===== src/rtl/ctrl_burst_act.sv =====
// Row-activation stage of the DDR controller: tracks open rows per bank and issues
// ACTIVATE/PRECHARGE decisions while honouring tRRD, tFAW and tRP.
package ddr_pkg;
    localparam logic [2:0] RD_R  = 3'd0;
    localparam logic [2:0] RDA_R = 3'd1;
    localparam logic [2:0] WR_R  = 3'd2;
    localparam logic [2:0] WRA_R = 3'd3;
endpackage

module ctrl_burst_act
    import ddr_pkg::*;
#(
    parameter int NUM_BANKS = 16,
    parameter int ROW_W     = 16,
    parameter int tRRD      = 4,
    parameter int tFAW      = 16,
    parameter int tRP       = 11,
    localparam int BANK_W   = $clog2(NUM_BANKS)
) (
    input  logic              CK_t,
    input  logic              reset,
    input  logic              req_valid,
    output logic              req_ready,
    input  logic [2:0]        req_rw,
    input  logic [BANK_W-1:0] req_bank,
    input  logic [ROW_W-1:0]  req_row,
    input  logic              close_all,
    output logic              act_rdy,
    output logic              no_act_rdy,
    output logic [2:0]        act_rw,
    output logic [BANK_W-1:0] act_bank,
    output logic [ROW_W-1:0]  act_row,
    output logic              pre_cmd,
    output logic [BANK_W-1:0] pre_bank
);
    localparam int RRD_W = $clog2(tRRD + 1);
    localparam int FAW_W = (tFAW > 2) ? $clog2(tFAW) : 1;
    localparam int RP_W  = (tRP > 2) ? $clog2(tRP) : 1;

    typedef enum logic [2:0] {
        ACT_IDLE, ACT_DECODE, ACT_HIT, ACT_PRE, ACT_WAIT_RP, ACT_WAIT_TIMING, ACT_CMD
    } act_state_t;

    act_state_t          state;
    logic [NUM_BANKS-1:0] bank_open;
    logic [ROW_W-1:0]    bank_row [NUM_BANKS];
    logic [RRD_W-1:0]    rrd_cnt;
    logic [FAW_W-1:0]    faw_cnt [4];
    logic [RP_W-1:0]     rp_cnt;
    logic                rrd_ok, faw_ok, auto_pre, open_now, hit;
    logic [1:0]          faw_slot;

    // rrd_cnt/faw_cnt are loaded on the edge that raises act_rdy, so a check made in
    // ACT_WAIT_TIMING already accounts for the one-cycle hop into ACT_CMD.
    always_comb begin
        rrd_ok   = rrd_cnt >= RRD_W'(tRRD - 1);
        faw_ok   = 1'b0;
        faw_slot = '0;
        for (int unsigned i = 0; i < 4; i++) begin
            if (faw_cnt[i] == '0 && !faw_ok) begin
                faw_ok   = 1'b1;
                faw_slot = 2'(i);
            end
        end
        auto_pre = (act_rw == RDA_R) || (act_rw == WRA_R);
        open_now = bank_open[act_bank] && !close_all;
        hit      = open_now && (bank_row[act_bank] == act_row);
    end

    always_ff @(posedge CK_t) begin
        if (reset) begin
            state      <= ACT_IDLE;
            req_ready  <= 1'b1;
            act_rdy    <= 1'b0;
            no_act_rdy <= 1'b0;
            pre_cmd    <= 1'b0;
            act_rw     <= '0;
            act_bank   <= '0;
            act_row    <= '0;
            pre_bank   <= '0;
            bank_open  <= '0;
            rrd_cnt    <= RRD_W'(tRRD);
            rp_cnt     <= '0;
            for (int unsigned i = 0; i < NUM_BANKS; i++) bank_row[i] <= '0;
            for (int unsigned i = 0; i < 4; i++) faw_cnt[i] <= '0;
        end else begin
            act_rdy    <= 1'b0;
            no_act_rdy <= 1'b0;
            pre_cmd    <= 1'b0;
            if (rrd_cnt < RRD_W'(tRRD)) rrd_cnt <= rrd_cnt + 1'b1;
            for (int unsigned i = 0; i < 4; i++)
                if (faw_cnt[i] != '0) faw_cnt[i] <= faw_cnt[i] - 1'b1;
            // State-specific bank writes below override this clear (ACT_CMD wins).
            if (close_all) bank_open <= '0;

            case (state)
                ACT_IDLE: begin
                    if (req_valid) begin
                        act_rw    <= req_rw;
                        act_bank  <= req_bank;
                        act_row   <= req_row;
                        req_ready <= 1'b0;
                        state     <= ACT_DECODE;
                    end
                end
                ACT_DECODE: begin
                    if (hit) begin
                        no_act_rdy <= 1'b1;
                        state      <= ACT_HIT;
                    end else if (open_now) begin
                        pre_cmd  <= 1'b1;
                        pre_bank <= act_bank;
                        state    <= ACT_PRE;
                    end else begin
                        state <= ACT_WAIT_TIMING;
                    end
                end
                ACT_HIT: begin
                    if (auto_pre) bank_open[act_bank] <= 1'b0;
                    req_ready <= 1'b1;
                    state     <= ACT_IDLE;
                end
                ACT_PRE: begin
                    bank_open[act_bank] <= 1'b0;
                    rp_cnt <= '0;
                    state  <= ACT_WAIT_RP;
                end
                ACT_WAIT_RP: begin
                    if (rp_cnt == RP_W'(tRP - 2)) state <= ACT_WAIT_TIMING;
                    else rp_cnt <= rp_cnt + 1'b1;
                end
                ACT_WAIT_TIMING: begin
                    if (rrd_ok && faw_ok) begin
                        act_rdy           <= 1'b1;
                        rrd_cnt           <= '0;
                        faw_cnt[faw_slot] <= FAW_W'(tFAW - 1);
                        state             <= ACT_CMD;
                    end
                end
                ACT_CMD: begin
                    bank_open[act_bank] <= !auto_pre;
                    bank_row[act_bank]  <= act_row;
                    req_ready <= 1'b1;
                    state     <= ACT_IDLE;
                end
                default: state <= ACT_IDLE;
            endcase
        end
    end
endmodule

===== config.mk =====
export PLATFORM = ihp-sg13g2
export DESIGN_NAME = ctrl_burst_act
export DESIGN_NICKNAME = d
export VERILOG_FILES = /design/src/rtl/ctrl_burst_act.sv
export SDC_FILE = /design/constraint.sdc
export NUM_CORES = 1
export LEC_CHECK = 0
export ABC_AREA = 1
export BUFFER_PORTS_ARGS = -buffer_cell sg13g2_buf_2
export CORE_ASPECT_RATIO = 0.7
export CORE_MARGIN = 18
export CORE_UTILIZATION = 50
export DETAILED_ROUTE_END_ITERATION = 12
export MAX_ROUTING_LAYER = Metal4
export PLACE_DENSITY = 0.73
export SYNTH_ARGS = -nofsm -noshare
export SYNTH_HDL_FRONTEND = slang
export SYNTH_SLANG_ARGS = --single-unit

===== constraint.sdc =====
create_clock -name CK_t -period 2.71 [get_ports CK_t]
set_input_delay 0.271 -clock CK_t [delete_from_list [all_inputs] [get_ports CK_t]]
set_output_delay 0.271 -clock CK_t [all_outputs]
set_load 0.02 [all_outputs]

# Yosys cells after proc, flatten, opt, wreduce, memory -nomap -nowiden
# Memories as Yosys holds them, arrays and structs flattened. A register that Yosys moved wholly into a read port is not among the register bits.
# Index checks and enable logic that the tools add are counted.
# W data, S select, Z words.
# word_totals
wordCells	140
register_bits	57
inputBits	27
ram_bits	272
mem_count	2
# mem_list
name	depth	width	read_ports	rd_clocked_by_memory_dff	wr	line	text
bank_row	16	16	1	1	16	46	logic [ROW_W-1:0] bank_row [NUM_BANKS];
faw_cnt	4	4	4	0	5	48	logic [FAW_W-1:0] faw_cnt [4];
# classes
mux	61
reduce_logical	33
n_eq_ne	14
order_cmp	4
add_sub_neg	6
bitwise_logic	8
# ops
op	count
$mux W16	4
$pmux W16 S3	1
$mux W1	32
$mux W4	8
$mux W3	8
$and A16 B16 Y16	1
$bwmux W16	1
$eq A16 B16 Y1	1
$logic_not A4 Y1	4
$not A16 Y16	1
$reduce_bool A4 Y1	4
$reduce_or A16 Y1	1
$sub A4 B1 Y4 const B	4
$pmux W3 S5	1
$eq A3 B2 Y1 const B	3
$eq A3 B3 Y1 const B	3
$ne A2 B2 Y1 const B	4
$pmux W4 S2	1
$logic_and A1 B1 Y1	7
$eq A3 B1 Y1 const B	2
$reduce_and A2 Y1	3
$reduce_and A3 Y1	2
$logic_not A1 Y1	5
$lt A4 B5 Y1 const B	1
17 further kinds	24

# Logic depth before layout (Yosys ltp)
# Gate-level depths: netlist of the first run.
# An unclocked memory read counts as a cell.
# logic_depth
word_depth	17
ltp_mapped	18

# Least setup slack after synthesis of the first run
# No wires, ideal clock.
# synth_timing
kind	reg-to-reg
startpoint	register (tool-made name)
endpoint	register pre_bank[0]
arrival_time_ns	1.270
slack_ns	1.320
period_less_slack_ns	1.390
t_required_ns	2.590
stages_incl_launch_ff	17
cell_sequence	dfrbpq_1 buf_16 buf_16 buf_16 nor2_1 nand3b_1 nand3_1 nand3_1 nand2_1 xnor2_1 nor2_2 nand2_1 nor2_2 nand2_2 nand3_1 nand2_1 nor2_1
# synth_lines
element	line	text
end signal: assignment	112	pre_bank <= act_bank;
end: declaration	34	output logic [BANK_W-1:0] pre_bank

==> results.cfg, run 1 <==
[outcome]
status = complete, no violations

[sta]
tightest_slew_ns = 0.610
fin_ws_ns = 0.286
hold_viol = 0
setup_viol = 0
post-route-period-util_pct = 89.4
rsz0062_at_grt = no
drv_fanout = 0
min_period_ns = 2.42
fmax_mhz = 413
slew_headroom_pct = 75.7
finClkSkew_ns = 0.00910
fin_setup_tns_ns = 0
slew_violations = 0

[clock_tree]
path_clk_slew_ns = 0.03
ctsResizeCount = 0
clk_latency_ns = 0.28
postCtsHoldBufs = 0
clockBufferDepth = 3
postCtsSetupBuffers = 0
root_buffer = buf_16
cts_buffers = 51
ctsHtreeMaxLevel = 3
cts.sinks = 333
cts_tree = built

[synth]
netlist.area_leader.share_pct = 53.3
syn-mean-instance-area_um2 = 15.3
synth_simple_gate_area_share_pct = 24.6
synth_compound_area_share_pct = 12.5
ys_ff_latch = 333
synth_comb_area_leader = simple AND/OR/NAND/NOR gates
yosys-top-cells-area = dfrbpq_1, nand2_1, o21ai_1, nand3_1, inv_1
ys_types = 29
syn-instance-count = 2004
ys_seq_area_share_pct = 53.3
synthFlopType = dfrbpq_1
yosysWarningCount = 1
synth_area_um2 = 30600
synth_common_cells = nand2_1, dfrbpq_1, o21ai_1
synth_mux_area_share_pct = 0
synth.most_common_cell = nand2_1
synth_area_leader_cell = dfrbpq_1
synth_xor_area_share_pct = 0.427

[grt]
antenna_found_initial = 0
grt_pass1_wl_um = 106000
first_global_vias = 15300
gr-total-overflow = 0
track_usage_pct = 15.6
grt_max_degree = 9

[worst_setup_path]
crit_arrival_ns = 2.58
crit_type = register to register
startpoint_type = register
crit_required_ns = 2.86
critPathMaxFanout = 8
end_kind = register

[cells_and_area]
multi_input_comb_area_um2 = 11500
final_util_pct = 59.3
drive_above_1_share_pct = 6.12
fin_area_um2 = 35700
nets = 2523
diodes = 0
syn_to_final_growth_pct = 16.8
n_fill_cell = 3240
ff_latch_area_um2 = 16300

[floorplanning]
nWellTaps = 0
die_h_um = 243
fp.dieW_um = 332
coreArea_um2 = 60300
dieArea_um2 = 80500
io-pin-count = 58
initial_core_util_pct = 50.7
rows = 54

[pwr]
ir_worst_vdd_mv = 9.23
swShare_pct = 21.4
seq_power_share_pct = 52.9
p_total_mw = 13.3
p_comb_share_pct = 12.3
p_per_area_nw_per_um2 = 372
p_switching_mw = 2.84
intPower_mw = 10.4
p_clk_share_pct = 34.8
leakagePower_nw = 1710

[routing]
drc_errors = 0
drtPass1Iterations = 5
wl_per_cell_um = 27.9
via_per_inst = 5.84
antenna_left = 0
drt-initial-drc-count = 775
vias = 14600
drt-total-wl_um = 69700

[placed_design]
globalplace.congestion = 0.603
dp_hpwl_um = 54400
pre_cts_ws_ns = 0.371
place_area_um2 = 33100
port_buffers = 57

[hold_path]
hold_path_class = primary input to register

[run]
maxCapViolCount = 0
## worst max-delay path, stage by stage, from the launching register on
cell      delay, ns
dfrbpq_1       0.38
buf_1          0.24
buf_1          0.16
buf_1          0.16
buf_1          0.17
a21oi_1        0.10
o21ai_1        0.08
nand2_1        0.09
nand3_1        0.08
nand2_1        0.07
nand2_1        0.04
nand2_1        0.05
nor2_1         0.07
nand2_1        0.09
nor2_2         0.13
nand2_2        0.08
buf_1          0.14
nand3_1        0.06
nand2_1        0.05
nor2_1         0.06
## power by group through the flow
stage	clock network [mW]	logic [mW]	registers (mW)
floorplan	0	1.24	7.01
global placement	0	1.55	7.06
detailed placement	0	1.58	7.07
CTS	4.62	1.59	7.01
global route	4.80	1.79	7.03
finish	4.62	1.63	7.02
## layout by cell type (no fill, tap or decap), types with 2 or more instances in the layout
master    netlist  routed
and2_1          8       8
tiehi           1     333
a221oi_1        7       7
xnor2_1         9       9
nand3b_1       22      22
nand2b_2        2       2
nor2b_1         4       4
nand2_2        14      14
o21ai_1       318     318
nor2_2         13      13
nor3_1         17      17
dfrbpq_1      333     333
inv_1         169     169
a22oi_1        11      11
a21oi_1        79      79
nor2_1         85      85
buf_16          7      57
nand2_1       507     507
buf_1          63     185
nor4_1          2       2
nand3_1       193     193
nand2b_1       65      65
buf_2          34      63
## worst paths after layout
kind	startpoint	to	cells after the start	slack (ns)
worst max-delay path	register	pre_bank[1]	19	0.29
worst min-delay path	reset	bank_open[4]	2	0.20
worst max register to register	register	pre_bank[1]	19	0.29
worst min register to register	bank_row[3][8]	bank_row[3][8]	2	0.29
## kinds of logic after synthesis
family	count (synthesis)
AO/OA/AOI/OAI	416
XOR/XNOR	9
buffers and inverters	312
flip-flops	333
other	1
AND/OR/NAND/NOR	933
## sequential cells by signal, indices dropped and copies added (netlist names), named ones only
signal and count:
state 3, act_rdy 1, act_row 16, act_bank 4, rp_cnt 4, pre_bank 4
pre_cmd 1, no_act_rdy 1, rrd_cnt 3, bank_open 16, req_ready 1, faw_cnt 16
bank_row 256, act_rw 3
## layout make-up
type	instances	share of cell area (%)
tie	333	6.76
inverter	171	2.72
timing repair buffer	248	5.36
multi-input combinational	1358	32.2
clock buffer	58	7.30
sequential	333	45.7
## metal layers
layer / up-vias / wire length, um / global-route usage, %
Metal5: - / 0 / -
Metal4: 0 / 2500 / 0.151
Metal3: 402 / 36300 / 21.2
Metal2: 6786 / 30900 / 23.8
Metal1: 7421 / - / -
## through the flow
| stage | instances | hold slack (ns) |
|---|---|---|
| after floorplan | 2336 | 0.263 |
| after global placement | 2443 | 0.276 |
| after detailed placement | 2443 | 0.280 |
| after CTS | 2501 | 0.154 |
| after global routing | 2501 | 0.153 |
| final | 2501 | 0.198 |
Note: power is estimated with default switching activity, not from simulation.
==> run 2: changes to the inputs <==
Settings changed: MAX_ROUTING_LAYER Metal4 to not set.
==> run 2 against run 1 <==
Clock power barely moved; wire length decreased by 0.30%; global-route usage decreased by 4.4 points; cell count unchanged; critical endpoint is now pre_bank[3]; largest cell class unchanged.
==> results.cfg, run 2 (synthesis results as in run 1) <==
[routing]
antenna_left = 0
via_per_inst = 5.82
drtPass1Iterations = 5
drt-initial-drc-count = 824
wl_per_cell_um = 27.8
vias = 14500
drt-total-wl_um = 69500
drc_errors = 0

[sta]
tightest_slew_ns = 0.600
hold_slack_ns = 0.204
hold_viol = 0
slew_violations = 0
finClkSkew_ns = 0.00933
min_period_ns = 2.42
rsz0062_at_grt = no
post-route-period-util_pct = 89.1
slew_headroom_pct = 76.1
fin_ws_ns = 0.294
setup_viol = 0
drv_fanout = 0
fmax_mhz = 414
fin_setup_tns_ns = 0

[clock_tree]
cts_buffers = 51
clockBufferDepth = 3
postCtsSetupBuffers = 0
path_clk_slew_ns = 0.03
clk_latency_ns = 0.28
ctsResizeCount = 0
cts.sinks = 333
ctsHtreeMaxLevel = 3
postCtsHoldBufs = 0
root_buffer = buf_16
cts_tree = built

[cells_and_area]
drive_above_1_share_pct = 6.12
nets = 2523
diodes = 0
layout_commonest_cell = nand2_1
largest-register = bank_row
final_util_pct = 59.3
fin_area_um2 = 35700
final_cell_mix = nand2_1, dfrbpq_1, tiehi
syn_to_final_growth_pct = 16.8
final_cells = 2501
largest_register_ffs = 256
n_fill_cell = 3240

[placed_design]
pre_cts_ws_ns = 0.371
dp.cells = 2443
port_buffers = 57
globalplace.congestion = 0.487
place_area_um2 = 33100
dp_hpwl_um = 54400

[worst_setup_path]
startpoint_type = register
cpPeakStageDelay_ns = 0.38
crit_required_ns = 2.87
path_buf_inv = 5
end_kind = register
critPathMaxFanout = 8
path_cells = buf_1 > buf_1 > buf_1 > buf_1 > a21oi_1 > o21ai_1 > nand2_1 > nand3_1 > nand2_1 > nand2_1 > nand2_1 > nor2_1 > nand2_1 > nor2_2 > nand2_2 > buf_1 > nand3_1 > nand2_1 > nor2_1
cpMostUsedCell = nand2_1
critPathTopFamily = buffers and inverters
slowest_stage = dfrbpq_1
crit_type = register to register
crit_arrival_ns = 2.57

[pwr]
p_clk_share_pct = 34.8
p_total_mw = 13.3
leakagePower_nw = 1710
p_switching_mw = 2.83
intPower_mw = 10.4
swShare_pct = 21.3
seq_power_share_pct = 52.9
ir_worst_vdd_mv = 9.24
p_comb_share_pct = 12.3
p_per_area_nw_per_um2 = 371

[grt]
grt_max_degree = 9
antenna_found_initial = 0
first_global_vias = 15200
track_usage_pct = 11.2
grt_pass1_wl_um = 106000
gr-total-overflow = 0

[floorplanning]
nWellTaps = 0
coreArea_um2 = 60300
io-pin-count = 58
die_h_um = 243
dieArea_um2 = 80500
rows = 54
fp.dieW_um = 332
initial_core_util_pct = 50.7

[hold_path]
hold_path_class = primary input to register

[outcome]
status = complete, no violations

[run]
maxCapViolCount = 0
## run 2: cell counts in the layout (fill, tap and decap cells not counted)
Identical to the previous run, type by type.
## run 2: final timing paths
check	start	end	slack, ns	cells past startpoint
min	reset	bank_open[4]	0.20	2
max	register	pre_bank[3]	0.29	19
min reg2reg	act_rw[1]	act_rw[1]	0.29	2
max reg2reg	register	pre_bank[3]	0.29	19
## run 2: routing by layer
metal   vias up  part of all wire (%)  GRT usage (%)  wire (um)
Metal1     7425                     -              -          -
Metal3      388                    52           21.1      36000
Metal5        -                  0.18         0.0377        123
Metal2     6726                    45           23.8      31000
Metal4       10                   3.3          0.124       2300
## run 2: final cells by class
cell class	instances	area [um^2]	area share (%)
clock buffers	58	2610	7.30
inverters	171	973	2.72
multi-input cells	1358	11500	32.2
flip-flops and latches	333	16300	45.7
tie cells	333	2420	6.76
repair buffers	248	1910	5.36
## run 2: worst register-to-register path, stage by stage, from the launching register on
cell and delay, ns:
dfrbpq_1 0.38, buf_1 0.24, buf_1 0.16, buf_1 0.16, buf_1 0.17, a21oi_1 0.10
o21ai_1 0.08, nand2_1 0.09, nand3_1 0.08, nand2_1 0.07, nand2_1 0.04, nand2_1 0.05
nor2_1 0.07, nand2_1 0.09, nor2_2 0.13, nand2_2 0.08, buf_1 0.14, nand3_1 0.06
nand2_1 0.05, nor2_1 0.06
## run 2: power groups by stage
stage               combinational [mW]  sequential, mW  clock (mW)
floorplan                         1.24            7.01           0
global placement                  1.55            7.06           0
detailed placement                1.58            7.07           0
CTS                               1.59            7.01        4.62
global route                      1.79            7.03        4.80
finish                            1.63            7.02        4.62
==> run 3: changes to the inputs <==
Settings changed: ABC_AREA 1 to not set, CTS_BUF_LIST set to sg13g2_buf_4.
==> run 3 against run 2 <==
Clock power is 54% lower; synthesized cell count is 20% lower; power is 25% lower; largest cell class unchanged; clock-buffer cell count is 7 higher; die area is 2.4% lower; fmax is 7.1% higher; core utilization is 1.1 points lower; first-iteration DRC count is 8.9% lower; flip-flop and latch count stayed put; cell count is 15% lower; wire length is 9.3% lower; synthesized area is 2.7% lower.
==> results.cfg, run 3 <==
[outcome]
status = complete, no violations

[grt]
antenna_found_initial = 0
first_global_vias = 13100
track_usage_pct = 10.3
grt_pass1_wl_um = 95200
grt_max_degree = 9
gr-total-overflow = 0

[run]
maxCapViolCount = 0

[worst_setup_path]
end_kind = register
critPathTopFamily = buffers and inverters
path_cells = buf_1 > buf_2 > buf_2 > mux4_1 > mux2_1 > xnor2_1 > o21ai_1 > a21oi_1 > and4_1 > a21oi_2 > mux2_1
crit_type = register to register
startpoint_type = register
critPathMaxFanout = 8
crit_required_ns = 3.00
crit_arrival_ns = 2.54
slowest_stage = mux4_1
cpPeakStageDelay_ns = 0.28
path_buf_inv = 3

[synth]
ys_types = 37
synth_area_leader_cell = dfrbpq_1
netlist.area_leader.share_pct = 54.8
synthFlopType = dfrbpq_1
synth_area_um2 = 29800
ys_ff_latch = 333
ys_seq_area_share_pct = 54.8
yosys-top-cells-area = dfrbpq_1, mux4_1, nand2_1, a22oi_1, o21ai_1
syn-instance-count = 1597
synth_common_cells = dfrbpq_1, nand2_1, a22oi_1
yosysWarningCount = 1
syn-mean-instance-area_um2 = 18.6
synth.most_common_cell = dfrbpq_1

[routing]
wl_metal2_um = 28700
drc_errors = 0
dr_wl_metal4_um = 1620
drt-total-wl_um = 63000
via_per_inst = 5.92
metal3_wirelength_um = 32600
antenna_left = 0
vias = 12600
drt-initial-drc-count = 751
drtPass1Iterations = 5
wl_per_cell_um = 29.5

[placed_design]
dp.cells = 2024
globalplace.congestion = 0.462
dp_hpwl_um = 49600
port_buffers = 57

[floorplanning]
io-pin-count = 58
die_h_um = 240
dieArea_um2 = 78600
nWellTaps = 0
coreArea_um2 = 58300
initial_core_util_pct = 51.1
fp.dieW_um = 328
rows = 53

[clock_tree]
clk_latency_ns = 0.43
cts.sinks = 333
postCtsSetupBuffers = 0
root_buffer = buf_4
ctsResizeCount = 0
path_clk_slew_ns = 0.05
postCtsHoldBufs = 2
cts_buffers = 64
cts_tree = built
clockBufferDepth = 3
ctsHtreeMaxLevel = 3

[sta]
tightest_slew_ns = 0.574
slew_headroom_pct = 77.1
rsz0062_at_grt = no
hold_viol = 0
finClkSkew_ns = 0.0295
fin_setup_tns_ns = 0
setup_viol = 0
fmax_mhz = 443
slew_violations = 0
min_period_ns = 2.26
post-route-period-util_pct = 83.2
drv_fanout = 0

[pwr]
p_per_area_nw_per_um2 = 292
ir_worst_vdd_mv = 6.06
leakagePower_nw = 1660

[cells_and_area]
nets = 2130
final_cells = 2132
drive_above_1_share_pct = 7.41
diodes = 0
n_fill_cell = 3040
largest-register = bank_row
final_cell_mix = dfrbpq_1, tiehi, nand2_1
final_util_pct = 58.2
syn_to_final_growth_pct = 14.0
largest_register_ffs = 256

[hold_path]
hold_path_class = primary input to register
-- run 3: cell count changes after synthesis, sizes merged, moves of 58 or more --
cell,previous run,this run
mux4,0,61
mux2,0,58
nand3,193,5
o21ai,318,120
a22oi,11,162
nor2,98,24
nand2b,67,6
nand2,521,291
-- run 3: area by class of cell --
type                            count  area (um^2)  share of cell area (%)
Sequential cell                   333        16300                    48.1
Tie cell                          333         2420                    7.12
Clock buffer                       65          943                    2.78
Multi-Input combinational cell    957        11100                    32.7
Clock inverter                     30          180                   0.529
Inverter                          156          855                    2.52
Timing Repair Buffer              258         2140                    6.32
-- run 3: power breakdown --
| group | switching (mW) | total [mW] | internal (mW) |
|---|---|---|---|
| logic | 0.508 | 0.926 | 0.418 |
| clock network | 1.20 | 2.13 | 0.922 |
| registers | 0.0944 | 6.86 | 6.77 |
-- run 3: kinds of logic (layout without fill, tap and decap cells) --
logic type	count (synthesis)	after routing	share of synthesized area [%]
and+or+nand+nor	436	436	11.7
DFF	333	333	54.8
AOI/OAI and AO/OA	358	358	12.1
other	1	333	0.0244
buffers and inverters	306	509	7.91
xor gates and xnor gates	44	44	2.15
muxes	119	119	11.4
-- run 3: worst paths after layout --
path	endpoint	slack (ns)	depth (start not counted)	from
setup / recovery	pre_bank[0]	0.45	11	register
hold / removal	act_row[9]	0.04	3	req_row[9]
setup reg to reg	pre_bank[0]	0.45	11	register
hold reg to reg	act_rw[1]	0.30	2	act_rw[1]
-- run 3: layer usage --
metal	track usage [%]	share of wire, %	up-vias
Metal1	-	-	6455
Metal2	22.0	46	5884
Metal3	19.3	52	271
Metal4	0.136	2.6	5
Metal5	0	0.027	-
-- run 3: per-stage QoR --
| step | total power [mW] | area (um^2) | hold slack (ns) | setup WS (ns) |
|---|---|---|---|---|
| floorplan | 7.63 | 32200 | 0.272 | 1.15 |
| global placement | 7.83 | 32600 | 0.282 | 0.556 |
| detailed placement | 7.85 | 32600 | 0.292 | 0.491 |
| CTS | 9.88 | 33800 | 0.00585 | 0.457 |
| global route | 10.2 | 33900 | 0.000157 | 0.337 |
| finish | 9.91 | 33900 | 0.0380 | 0.454 |
-- run 3: worst min-delay path, cell delays in order --
cell and delay (ns):
buf_2 0.06, nand2_1 0.04, a21oi_1 0.05
